--- config.mk ---
export PLATFORM = asap7
export DESIGN_NAME = grey_threshold
export DESIGN_NICKNAME = d
export VERILOG_FILES = /design/src/rtl/grey_threshold.sv
export SDC_FILE = /design/constraint.sdc
export NUM_CORES = 1
export LEC_CHECK = 0
export ABC_AREA = 1
export BUFFER_PORTS_ARGS = -buffer_cell BUFx2_ASAP7_75t_R
export CORE_MARGIN = 2
export CORE_UTILIZATION = 47
export CORNER = BC
export DETAILED_ROUTE_END_ITERATION = 8
export GPL_ROUTABILITY_DRIVEN = 0
export PLACE_DENSITY_LB_ADDON = 0.12
export SYNTH_ARGS = -nofsm -noshare
export SYNTH_HDL_FRONTEND = slang
export SYNTH_SLANG_ARGS = --single-unit
--- constraint.sdc ---
# times in ps, capacitances in fF
create_clock -name clk -period 252 [get_ports clk]
set_clock_uncertainty 20 [all_clocks]
set_input_delay 50.4 -clock clk [delete_from_list [all_inputs] [get_ports clk]]
set_output_delay 50.4 -clock clk [all_outputs]
set_load 2 [all_outputs]
--- src/rtl/grey_threshold.sv ---
// Luma binariser: 2-stage video pipeline with manual or frame-mean threshold.
// Optional GREY_THRESH_INVERT_EN adds btn[3] inversion of the binary output.
module grey_threshold #(
    parameter int SUM_W         = 32,
    parameter int CNT_W         = 24,
    parameter int MANUAL_THRESH = 128,
    parameter bit VSYNC_POL     = 1'b1
) (
    input  logic        clk,
    input  logic        n_rst,
    input  logic [7:0]  i_vid_data,
    input  logic        i_vid_hsync,
    input  logic        i_vid_vsync,
    input  logic        i_vid_VDE,
    input  logic [3:0]  btn,
    output logic [23:0] o_vid_data,
    output logic        o_vid_hsync,
    output logic        o_vid_vsync,
    output logic        o_vid_VDE,
    output logic [7:0]  o_threshold
);

    localparam logic [7:0] MAN_T = 8'(MANUAL_THRESH);
    localparam int         BCW   = $clog2(SUM_W + 1);

    typedef enum logic [1:0] {ST_IDLE, ST_DIV, ST_UPDATE} state_t;

    logic [7:0]       r_s1_data;
    logic             r_s1_hsync;
    logic             r_s1_vsync;
    logic             r_s1_vde;
    logic             r_vs_prev;

    logic [SUM_W-1:0] r_sum;
    logic [CNT_W-1:0] r_cnt;

    state_t           r_state;
    logic [SUM_W-1:0] r_dividend;
    logic [CNT_W-1:0] r_divisor;
    logic [CNT_W-1:0] r_rem;
    logic [SUM_W-1:0] r_quot;
    logic [BCW-1:0]   r_bit_cnt;
    logic [7:0]       r_threshold;

    logic             w_frame_end;
    logic [SUM_W:0]   w_sum_add;
    logic [CNT_W:0]   w_cnt_add;
    logic [CNT_W:0]   w_rem_shift;
    logic             w_fits;
    logic [CNT_W-1:0] w_rem_diff;
    logic [CNT_W-1:0] w_rem_next;
    logic [7:0]       w_thresh;
    logic             w_hit;
    logic             w_bin;
    logic [23:0]      w_rgb;
    logic             w_unused_btn;

    // Stage 1: register the incoming video.
    always_ff @(posedge clk) begin
        if (!n_rst) begin
            r_s1_data  <= '0;
            r_s1_hsync <= 1'b0;
            r_s1_vsync <= 1'b0;
            r_s1_vde   <= 1'b0;
            r_vs_prev  <= 1'b0;
        end else begin
            r_s1_data  <= i_vid_data;
            r_s1_hsync <= i_vid_hsync;
            r_s1_vsync <= i_vid_vsync;
            r_s1_vde   <= i_vid_VDE;
            r_vs_prev  <= r_s1_vsync;
        end
    end

    assign w_frame_end = VSYNC_POL ? (r_s1_vsync & ~r_vs_prev)
                                   : (~r_s1_vsync & r_vs_prev);

    assign w_sum_add = {1'b0, r_sum} + {{(SUM_W - 7){1'b0}}, r_s1_data};
    assign w_cnt_add = {1'b0, r_cnt} + (CNT_W + 1)'(1);

    // Frame statistics; a pixel on the frame-end cycle starts the new frame.
    always_ff @(posedge clk) begin
        if (!n_rst) begin
            r_sum <= '0;
            r_cnt <= '0;
        end else if (w_frame_end) begin
            r_sum <= r_s1_vde ? {{(SUM_W - 8){1'b0}}, r_s1_data} : '0;
            r_cnt <= r_s1_vde ? CNT_W'(1) : '0;
        end else if (r_s1_vde) begin
            r_sum <= w_sum_add[SUM_W] ? {SUM_W{1'b1}} : w_sum_add[SUM_W-1:0];
            r_cnt <= w_cnt_add[CNT_W] ? {CNT_W{1'b1}} : w_cnt_add[CNT_W-1:0];
        end
    end

    // Restoring divider step: remainder stays below the divisor, so CNT_W bits hold it.
    assign w_rem_shift = {r_rem, r_dividend[SUM_W-1]};
    assign w_fits      = (w_rem_shift >= {1'b0, r_divisor});
    assign w_rem_diff  = CNT_W'(w_rem_shift - {1'b0, r_divisor});
    assign w_rem_next  = w_fits ? w_rem_diff : w_rem_shift[CNT_W-1:0];

    always_ff @(posedge clk) begin
        if (!n_rst) begin
            r_state     <= ST_IDLE;
            r_dividend  <= '0;
            r_divisor   <= '0;
            r_rem       <= '0;
            r_quot      <= '0;
            r_bit_cnt   <= '0;
            r_threshold <= MAN_T;
        end else begin
            case (r_state)
                ST_IDLE: begin
                    if (w_frame_end && (r_cnt != '0)) begin
                        r_dividend <= r_sum;
                        r_divisor  <= r_cnt;
                        r_rem      <= '0;
                        r_quot     <= '0;
                        r_bit_cnt  <= '0;
                        r_state    <= ST_DIV;
                    end
                end
                ST_DIV: begin
                    r_dividend <= {r_dividend[SUM_W-2:0], 1'b0};
                    r_rem      <= w_rem_next;
                    r_quot     <= {r_quot[SUM_W-2:0], w_fits};
                    if (r_bit_cnt == BCW'(SUM_W - 1)) begin
                        r_state <= ST_UPDATE;
                    end else begin
                        r_bit_cnt <= r_bit_cnt + BCW'(1);
                    end
                end
                ST_UPDATE: begin
                    r_threshold <= (|r_quot[SUM_W-1:8]) ? 8'hFF : r_quot[7:0];
                    r_state     <= ST_IDLE;
                end
                default: r_state <= ST_IDLE;
            endcase
        end
    end

    assign o_threshold = r_threshold;

    always_comb begin
        w_thresh = btn[2] ? r_threshold : MAN_T;
        w_hit    = (r_s1_data >= w_thresh);
`ifdef GREY_THRESH_INVERT_EN
        w_bin    = btn[3] ? ~w_hit : w_hit;
`else
        w_bin    = w_hit;
`endif
        w_rgb    = '0;
        if (r_s1_vde) begin
            w_rgb = btn[1] ? {24{w_bin}} : {r_s1_data, r_s1_data, r_s1_data};
        end
    end

`ifdef GREY_THRESH_INVERT_EN
    assign w_unused_btn = btn[0];
`else
    assign w_unused_btn = ^{btn[3], btn[0]};
`endif

    // Stage 2: registered outputs.
    always_ff @(posedge clk) begin
        if (!n_rst) begin
            o_vid_data  <= '0;
            o_vid_hsync <= 1'b0;
            o_vid_vsync <= 1'b0;
            o_vid_VDE   <= 1'b0;
        end else begin
            o_vid_data  <= w_rgb;
            o_vid_hsync <= r_s1_hsync;
            o_vid_vsync <= r_s1_vsync;
            o_vid_VDE   <= r_s1_vde;
        end
    end

endmodule

==> flow_summary.ini, run 1 <==
[critical_path]
slowest_stage = DFFHQNx2
endpoint_kind = flip-flop
cp_top_family = compound AO/OA/AOI/OAI gates
slowest_delay_ps = 53
worstPathCellList = XOR2x2 -> NOR2x1 -> AND2x4 -> AND2x4 -> INVx2 -> AOI21x1 -> AOI21x1 -> BUFx6f -> AOI21x1 -> OAI21x1 -> AOI21x1
cp.required_ps = 295
worstPathArrival_ps = 300
cp.depth = 11
cp_max_fo = 8
critPathLaunchType = flip-flop
worst-setup-path-type = flip-flop to flip-flop
reg2reg_depth = 11
cp_common_cell = AOI21x1
crit_buf_inv = 2

[power_and_ir_drop]
p_leak_nw = 175.2
power_density_nw_per_um2 = 23450
vdd.ir_drop.worst_v = 0.02377
power.total_mw = 5.504

[synthesis]
synth.area.top_cells = DFFHQNx1 (30%), AOI21x1 (11%), NOR2x1 (7.8%), NAND2x1 (7.8%), OA21x2 (6.4%)
synth-seq-cells = 206
synth_xor_area_frac = 0.06985
seq_area_frac_synth = 0.2961
yosysTopAreaCell = DFFHQNx1
synth_compound_area_frac = 0.3039
syn-cell-area_um2 = 202.9
synth.avg_cell_area_um2 = 0.1197
synth_comb_area_leader = compound AO/OA/AOI/OAI gates
yosysUniqueCellTypes = 39
yosys_warnings = 1
synthAdderAreaFrac = 0.003306
syn-num-nets = 1714
postSynthCellCount = 1695
synth_top_area_share = 0.2961
synth-simple-area-share = 0.2319

[timing]
hold_viol = 0
rsz0062_at_grt = yes
timing.fmax_mhz = 3887
setup_ws_ps = -5.240
finalSetupViolCount = 16
worst_pin_slew_ps = 136.5
finalCriticalPeriod_ps = 257.2
final-max-slew-violation-count = 0
relSlewSlack = 0.5735
period_share = 1.021

[place]
io_buffer_count = 49
hpwl_mm = 3.128
dp_slack_ps = -8.498
placed_area_um2 = 218.1

[clock_network]
clock_latency_ps = 76
htree_levels = 1
cts_tree = built
cts_sinks = 206
clkTransAtPathRegs_ps = 12
numCtsBuffers = 27
clockBufferDepth = 3
root_buffer = BUFx4

[floorplan]
io_pins = 52
core_area_um2 = 424.4
num_rows = 76
fp.dieH_um = 24.78
start_util = 0.4781
fp.dieArea_um2 = 613.9
die_width_um = 24.78

[finish]
multi_input_area_um2 = 124.2
layout_common_cells = INVx1 (200), DFFHQNx1 (193), AOI21x1 (187), NOR2x1 (179)
drive_gt1_frac = 0.3479
antennaDiodeCount = 0
fillers = 2321
seq_area_um2 = 60.26
syn_to_final_growth_pct = 15.70
finalInstanceArea_um2 = 234.8
final_nets = 1946
final_util = 0.5531
final_common_cell = INVx1

[route]
viasPerCell = 6.967
routed_wl_mm = 4.297
drt_iter0_markers = 202
m2_length_mm = 1.905
ant_nets = 0
detailroute.wirelength.m4_um = 316
dr.pass1.iters = 4
wire_per_inst_um = 2.048
drc = 0
vias = 14616
wl_m3_mm = 2.017

[flow_run]
max_cap_violations = 0

[worst_hold_path]
hold_path_depth = 4
hp-class = primary input to flip-flop

[global_routing]
grt_pass1_wl_mm = 6.713
m2_usage = 0.2009
grtUsagem4 = 0.02055
grt.total_usage = 0.08160
grt.busiest_layer = M2
m3_usage = 0.1625
grt_max_degree = 67
grt.overflow.total = 0
grt_pass1_vias = 13493

[status]
status = complete, but fails checks
violations = setup timing
[sequential cells by signal, indices dropped and copies added, names as in the netlist]
signal,cells
r_dividend,32
r_quot,32
r_sum,32
r_cnt,24
r_divisor,24
r_rem,24
o_threshold,8
o_vid_data,8
r_s1_data,8
r_bit_cnt,6
r_state,2
o_vid_VDE,1
o_vid_hsync,1
o_vid_vsync,1
r_s1_hsync,1
r_s1_vde,1
r_s1_vsync,1
[path summary, 6_finish.rpt]
check	endpoint	start	slack, ps
worst min-delay path	o_vid_VDE$_SDFF_PN0_	n_rst	6
worst min register to register	o_vid_hsync$_SDFF_PN0_	r_s1_hsync$_SDFF_PN0_	16
worst max register to register	r_rem[10]$_SDFFE_PN0P_	r_divisor[16]$_SDFFE_PN0P_	-5
worst max-delay path	r_rem[10]$_SDFFE_PN0P_	r_divisor[16]$_SDFFE_PN0P_	-5
[per-stage QoR]
step | hold WS [ps] | instances | setup TNS [ps]
floorplan | 12.84 | 1695 | -151.9
global placement | 16.93 | 1959 | -84.97
detailed placement | 17.48 | 1959 | -54.39
CTS | 0.07651 | 2061 | -23.82
global route | 0.3551 | 2098 | -315.3
finish | 6.289 | 2098 | -38.42
[where the power goes]
group / total [mW] / switching, mW / leakage, nW / internal, mW
Clock: 1.23 / 0.484 / 6.45 / 0.742
Combinational: 2.93 / 1.65 / 134 / 1.28
Sequential: 1.35 / 0.0380 / 34.4 / 1.31
[worst register-to-register path: stages, from the launching register on]
cell,delay [ps]
DFFHQNx2,53
XOR2x2,28
NOR2x1,8
AND2x4,16
AND2x4,15
INVx2,5
AOI21x1,12
AOI21x1,25
BUFx6f,24
AOI21x1,18
OAI21x1,11
AOI21x1,9
[layer usage]
metal	share of wire	vias up
M5	0.013	0
M1	-	5957
M3	0.47	515
M2	0.44	8087
M4	0.074	57
M7	0	-
M6	0	0
[synth_stat cells (all sizes together)]
library cell    n
INV           222
DFFHQN        206
AOI21         187
NOR2          187
NAND2         186
OA21          128
OAI21         107
BUF           106
AO21           86
XOR2           74
AND2           48
AND3           46
AO22           43
AND4           14
XNOR2          14
NAND3          11
OR4             8
OR2             4
AOI22           3
NOR3            3
AND5            2
AOI221          2
FA              2
MAJ             2
OR5             2
AO221           1
OAI22           1
[cell type report]
class | count | area share
Clock buffer | 45 | 0.03105
Clock inverter | 3 | 0.0009316
Inverter | 222 | 0.04323
Multi-Input combinational cell | 1161 | 0.5292
Sequential cell | 206 | 0.2567
Tap cell | 152 | 0.01888
Timing Repair Buffer | 309 | 0.1200
[kinds of logic (layout without fill, tap and decap cells)]
group / count (synthesis) / after routing
AND/OR/NAND/NOR: 511 / 511
flip-flops: 206 / 206
AO/OA/AOI/OAI: 558 / 558
adder cells (fa/ha/maj): 4 / 4
XOR/XNOR: 88 / 88
buffers and inverters: 328 / 579
[what timing repair did]
item                                   4_1_cts  5_1_grt
endpoints found under the hold margin       24        0
gates resized for setup                      4       35
pin swaps                                   11       77
setup endpoints to repair                   16       91
gates cloned                                 0        4
setup buffers                                5       33
hold buffers                                49        0
Power figures use the tool's default switching activity.
==> run 2: changes to the inputs <==
==> constraint.sdc (replaced) <==
# times in ps, capacitances in fF
create_clock -name clk -period 330 [get_ports clk]
set_clock_uncertainty 20 [all_clocks]
set_input_delay 66 -clock clk [delete_from_list [all_inputs] [get_ports clk]]
set_output_delay 66 -clock clk [all_outputs]
set_load 2 [all_outputs]
==> run 2 against run 1 <==
Critical endpoint is now r_sum[26]$_SDFFE_PN0P_; final cell count is 10% lower; the flow now finishes without violations; count of clock-buffer cells in the layout stayed put; routed wire length is 8.1% lower; critical path depth is 1 higher.
==> flow_summary.ini, run 2 (synthesis results as in run 1) <==
[timing]
final-max-slew-violation-count = 0
tns_ps = 0
worst_hold_slack_ps = 6.444
finalCriticalPeriod_ps = 285.2
rsz0062_at_grt = no
hold_viol = 0
timing.fmax_mhz = 3507
worst_pin_slew_ps = 150.5
finalSetupViolCount = 0
period_share = 0.8641
relSlewSlack = 0.5297

[finish]
antennaDiodeCount = 0
largestRegisters = r_dividend x32, r_quot x32, r_sum x32
fillers = 2262
final_common_cell = INVx1
final_nets = 1736
final_util = 0.5036
drive_gt1_frac = 0.2523
layout_common_cells = INVx1 (208), DFFHQNx1 (206), AOI21x1 (187), NOR2x1 (182), NAND2x1 (181)
syn_to_final_growth_pct = 5.347

[power_and_ir_drop]
power.total_mw = 3.652
vdd.ir_drop.worst_v = 0.01524
power_density_nw_per_um2 = 17090
p_leak_nw = 145.0

[critical_path]
critPathLaunchType = flip-flop
cp_common_cell = OAI21x1
slowest_stage = DFFHQNx1
reg2reg_depth = 12
cp.required_ps = 372
rr_startpoint = r_s1_data[0]$_SDFF_PN0_
timing.reg2reg.setup_slack_ps = 45
crit_buf_inv = 2
cp_max_fo = 18
worst-setup-path-type = flip-flop to flip-flop
endpoint_kind = flip-flop
slowest_delay_ps = 47
cp_top_family = simple AND/OR/NAND/NOR gates
worstPathArrival_ps = 327
worstPathCellList = NOR2x1 -> INVx1 -> FAx1 -> AND3x1 -> OAI21x1 -> OAI21x1 -> NAND2x2 -> NOR2x2 -> INVx8 -> NAND2x1 -> OAI21x1 -> AOI21x1
r2r_end = r_sum[26]$_SDFFE_PN0P_

[worst_hold_path]
hold_path_depth = 4
hp-class = primary input to flip-flop
hold_end = r_s1_data[3]$_SDFF_PN0_
hp-start = i_vid_data[3]

[floorplan]
start_util = 0.4781
num_rows = 76
core_area_um2 = 424.4
fp.dieArea_um2 = 613.9
die_width_um = 24.78
io_pins = 52
fp.dieH_um = 24.78

[route]
drt_iter0_markers = 234
wire_per_inst_um = 2.091
viasPerCell = 7.126
ant_nets = 0
drc = 0
vias = 13453
routed_wl_mm = 3.947
dr.pass1.iters = 4

[clock_network]
clockBufferDepth = 3
cts_sinks = 206
root_buffer = BUFx4
htree_levels = 1
cts_resized = 0
clkTransAtPathRegs_ps = 12
cts_tree = built
clock_latency_ps = 74
numCtsBuffers = 26

[status]
status = completed

[global_routing]
grt_pass1_wl_mm = 6.365
grt.total_usage = 0.07668
grt.overflow.total = 0
grt_pass1_vias = 12769
grt_max_degree = 55

[flow_run]
max_cap_violations = 0

[place]
hpwl_mm = 2.849
io_buffer_count = 49
-- run 2: what timing repair did --
| action | CTS | global route |
|---|---|---|
| endpoints found under the setup margin | 0 | 0 |
| endpoints found under the hold margin | 12 | 0 |
| hold buffers | 23 | 0 |
| setup buffers | 0 | 0 |
-- run 2: how the worst max path moves through the flow --
stage,startpoint,to,cells past startpoint
CTS,r_s1_data[0]$_SDFF_PN0_,r_sum[26]$_SDFFE_PN0P_,12
floorplan,r_s1_data[0]$_SDFF_PN0_,r_sum[13]$_SDFFE_PN0P_,12
global route,r_s1_data[0]$_SDFF_PN0_,r_sum[26]$_SDFFE_PN0P_,12
finish,r_s1_data[0]$_SDFF_PN0_,r_sum[26]$_SDFFE_PN0P_,12
global placement,r_s1_data[0]$_SDFF_PN0_,r_sum[26]$_SDFFE_PN0P_,12
detailed placement,r_s1_data[0]$_SDFF_PN0_,r_sum[26]$_SDFFE_PN0P_,12
-- run 2: stage by stage --
step	instance area, um^2	worst slack [ps]	std cells
3_3_place_gp	204.6	45.73	1818
3_5_place_dp	204.6	45.33	1818
5_1_grt	213.7	30.01	1888
6_report	213.7	44.85	1888
4_1_cts	213.7	44.95	1888
2_1_floorplan	202.9	63.40	1695
-- run 2: power by group --
group	total [mW]	switching, mW	internal, mW
sequential	1.04	0.0389	0.999
clock	0.925	0.361	0.564
combinational	1.69	1.08	0.614
total	3.65	1.48	2.18
-- run 2: layer usage --
| layer | up-vias | global-route usage | share of wire | routed length, um |
|---|---|---|---|---|
| M1 | 5538 | - | - | - |
| M2 | 7475 | 0.1973 | 0.47 | 1839 |
| M3 | 395 | 0.1453 | 0.45 | 1795 |
| M4 | 45 | 0.01942 | 0.066 | 259 |
| M5 | 0 | 0.01032 | 0.013 | 52 |
| M6 | 0 | 0 | 0 | 0 |
| M7 | - | 0 | 0 | 0 |
-- run 2: layout make-up --
type / instances / area [um^2] / share of cell area
Timing Repair Buffer: 100 / 8.223 / 0.03847
Inverter: 222 / 10.03 / 0.04693
Sequential cell: 206 / 60.07 / 0.2810
Clock inverter: 2 / 0.1458 / 0.0006821
Clock buffer: 45 / 7.290 / 0.03411
Tap cell: 152 / 4.432 / 0.02074
Multi-Input combinational cell: 1161 / 123.6 / 0.5780
-- run 2: worst min-delay path: stages --
cell    delay [ps]
BUFx2           10
BUFx2           12
BUFx2           12
AND2x2          12
==> run 3: changes to the inputs <==
--- a/config.mk
+++ b/config.mk
@@ -7,7 +7,6 @@
 export LEC_CHECK = 0
 export ABC_AREA = 1
 export BUFFER_PORTS_ARGS = -buffer_cell BUFx2_ASAP7_75t_R
-export CORE_MARGIN = 2
 export CORE_UTILIZATION = 47
 export CORNER = BC
 export DETAILED_ROUTE_END_ITERATION = 8
==> run 3 against run 2 <==
Worst setup slack lost 6.3 ps; count of clock-buffer cells in the layout is 7 lower; flip-flop and latch count is the same; highest routed layer unchanged; critical endpoint unchanged; maximum frequency down 2.2%; largest power group unchanged; worst hold slack better by 1.1 ps; clock power shrank 10%; sequential power barely moved; critical path depth unchanged; register-to-register slack got worse by 6 ps.
==> flow_summary.ini, run 3 (synthesis results as in run 1) <==
[status]
status = completed

[timing]
worst_pin_slew_ps = 154.9
worst_hold_slack_ps = 7.542
final-max-slew-violation-count = 0
finalSetupViolCount = 0
tns_ps = 0
period_share = 0.8832
relSlewSlack = 0.5160
timing.fmax_mhz = 3431
finalCriticalPeriod_ps = 291.5
rsz0062_at_grt = no
hold_viol = 0

[clock_network]
htree_levels = 1
numCtsBuffers = 26
root_buffer = BUFx4
cts_tree = built
clkTransAtPathRegs_ps = 12
clockBufferDepth = 3
clock_latency_ps = 74
cts_sinks = 206

[finish]
syn_to_final_growth_pct = 4.815
antennaDiodeCount = 0
final_nets = 1734
largestRegisters = r_dividend x32, r_quot x32, r_sum x32
drive_gt1_frac = 0.2488
final_common_cell = INVx1
layout_common_cells = INVx1 (208), DFFHQNx1 (206), AOI21x1 (187), NOR2x1 (182), NAND2x1 (181)

[floorplan]
fp.dieH_um = 22.78
io_pins = 52
fp.dieArea_um2 = 518.8
start_util = 0.4768
num_rows = 76
core_area_um2 = 425.5
die_width_um = 22.78

[critical_path]
cp_common_cell = OAI21x1
worstPathArrival_ps = 329
crit_buf_inv = 2
slowest_stage = DFFHQNx1
critPathLaunchType = flip-flop
rr_startpoint = r_s1_data[0]$_SDFF_PN0_
worstPathCellList = NOR2x1 -> INVx1 -> FAx1 -> AND3x1 -> OAI21x1 -> OAI21x1 -> NAND2x2 -> NOR2x2 -> INVx8 -> NAND2x1 -> OAI21x1 -> AOI21x1
slowest_delay_ps = 47
cp_top_family = simple AND/OR/NAND/NOR gates
endpoint_kind = flip-flop
reg2reg_depth = 12
worst-setup-path-type = flip-flop to flip-flop
cp_max_fo = 18
cp.required_ps = 368
timing.reg2reg.setup_slack_ps = 39
r2r_end = r_sum[26]$_SDFFE_PN0P_

[route]
viasPerCell = 7.087
routed_wl_mm = 3.859
vias = 13324
ant_nets = 0
wire_per_inst_um = 2.053
drc = 0
dr.pass1.iters = 3
drt_iter0_markers = 170

[worst_hold_path]
hp-class = primary input to flip-flop
hold_path_depth = 4
hold_end = r_s1_data[3]$_SDFF_PN0_
hp-start = i_vid_data[3]

[global_routing]
grt.overflow.total = 0
grt_pass1_wl_mm = 6.237
grt_max_degree = 89
grt.total_usage = 0.09123
grt_pass1_vias = 12639

[place]
hpwl_mm = 2.806
io_buffer_count = 49

[power_and_ir_drop]
vdd.ir_drop.worst_v = 0.02064
p_leak_nw = 144.3
power_density_nw_per_um2 = 16840

[flow_run]
max_cap_violations = 0
[run 3: worst max-delay path by stage]
stage | start | to | depth (start not counted) | slack (ps)
finish | r_s1_data[0]$_SDFF_PN0_ | r_sum[26]$_SDFFE_PN0P_ | 12 | 39
global route | r_s1_data[0]$_SDFF_PN0_ | r_sum[26]$_SDFFE_PN0P_ | 12 | 26
CTS | r_s1_data[0]$_SDFF_PN0_ | r_sum[26]$_SDFFE_PN0P_ | 12 | 40
detailed placement | r_s1_data[0]$_SDFF_PN0_ | r_sum[26]$_SDFFE_PN0P_ | 12 | 47
global placement | r_s1_data[0]$_SDFF_PN0_ | r_sum[26]$_SDFFE_PN0P_ | 12 | 48
floorplan | r_s1_data[0]$_SDFF_PN0_ | r_sum[13]$_SDFFE_PN0P_ | 12 | 63
[run 3: cell type report]
class	count	area, um^2
multi-input cells	1161	123.6
repair buffers	98	8.238
fillers	2316	212.8
well taps	152	4.432
clock inverters	3	0.2187
clock buffers	38	6.124
flip-flops and latches	206	60.07
inverters	222	10.03
[run 3: repair_timing]
| action | CTS | global route |
|---|---|---|
| endpoints found under the hold margin | 11 | 0 |
| setup buffers | 0 | 0 |
| hold buffers | 22 | 0 |
| gates resized for setup | 0 | 0 |
| setup endpoints to repair | 0 | 0 |
[run 3: metrics by stage]
| step | cells | setup slack (ps) | power [mW] | cell area, um^2 | utilization |
|---|---|---|---|---|---|
| 2_1_floorplan | 1695 | 63.40 | 2.789 | 202.9 | - |
| 3_3_place_gp | 1817 | 47.84 | 2.782 | 204.7 | 0.4811 |
| 3_5_place_dp | 1817 | 47.20 | 2.784 | 204.7 | 0.4811 |
| 4_1_cts | 1880 | 39.76 | 3.607 | 212.7 | 0.4998 |
| 5_1_grt | 1880 | 26.13 | 3.708 | 212.7 | 0.4998 |
| 6_report | 1880 | 38.53 | 3.580 | 212.7 | 0.4998 |
[run 3: worst min-delay path, delay by kind of cell]
kind / cells / cell delay [ps]
buffers and inverters: 3 / 34
and+or+nand+nor: 1 / 12
[run 3: power by group]
group / internal [mW] / switching [mW] / total, mW
clock: 0.476 / 0.352 / 0.828
sequential: 1.00 / 0.0400 / 1.04
combinational: 0.622 / 1.09 / 1.71
[run 3: routing by layer]
layer  vias up  track usage  wire length, um
M7           -            0                0
M5           0      0.01183               45
M3         361       0.1783             1803
M2        7396       0.2355             1794
M6           0            0                0
M4          40      0.01789              215
M1        5527            -                -
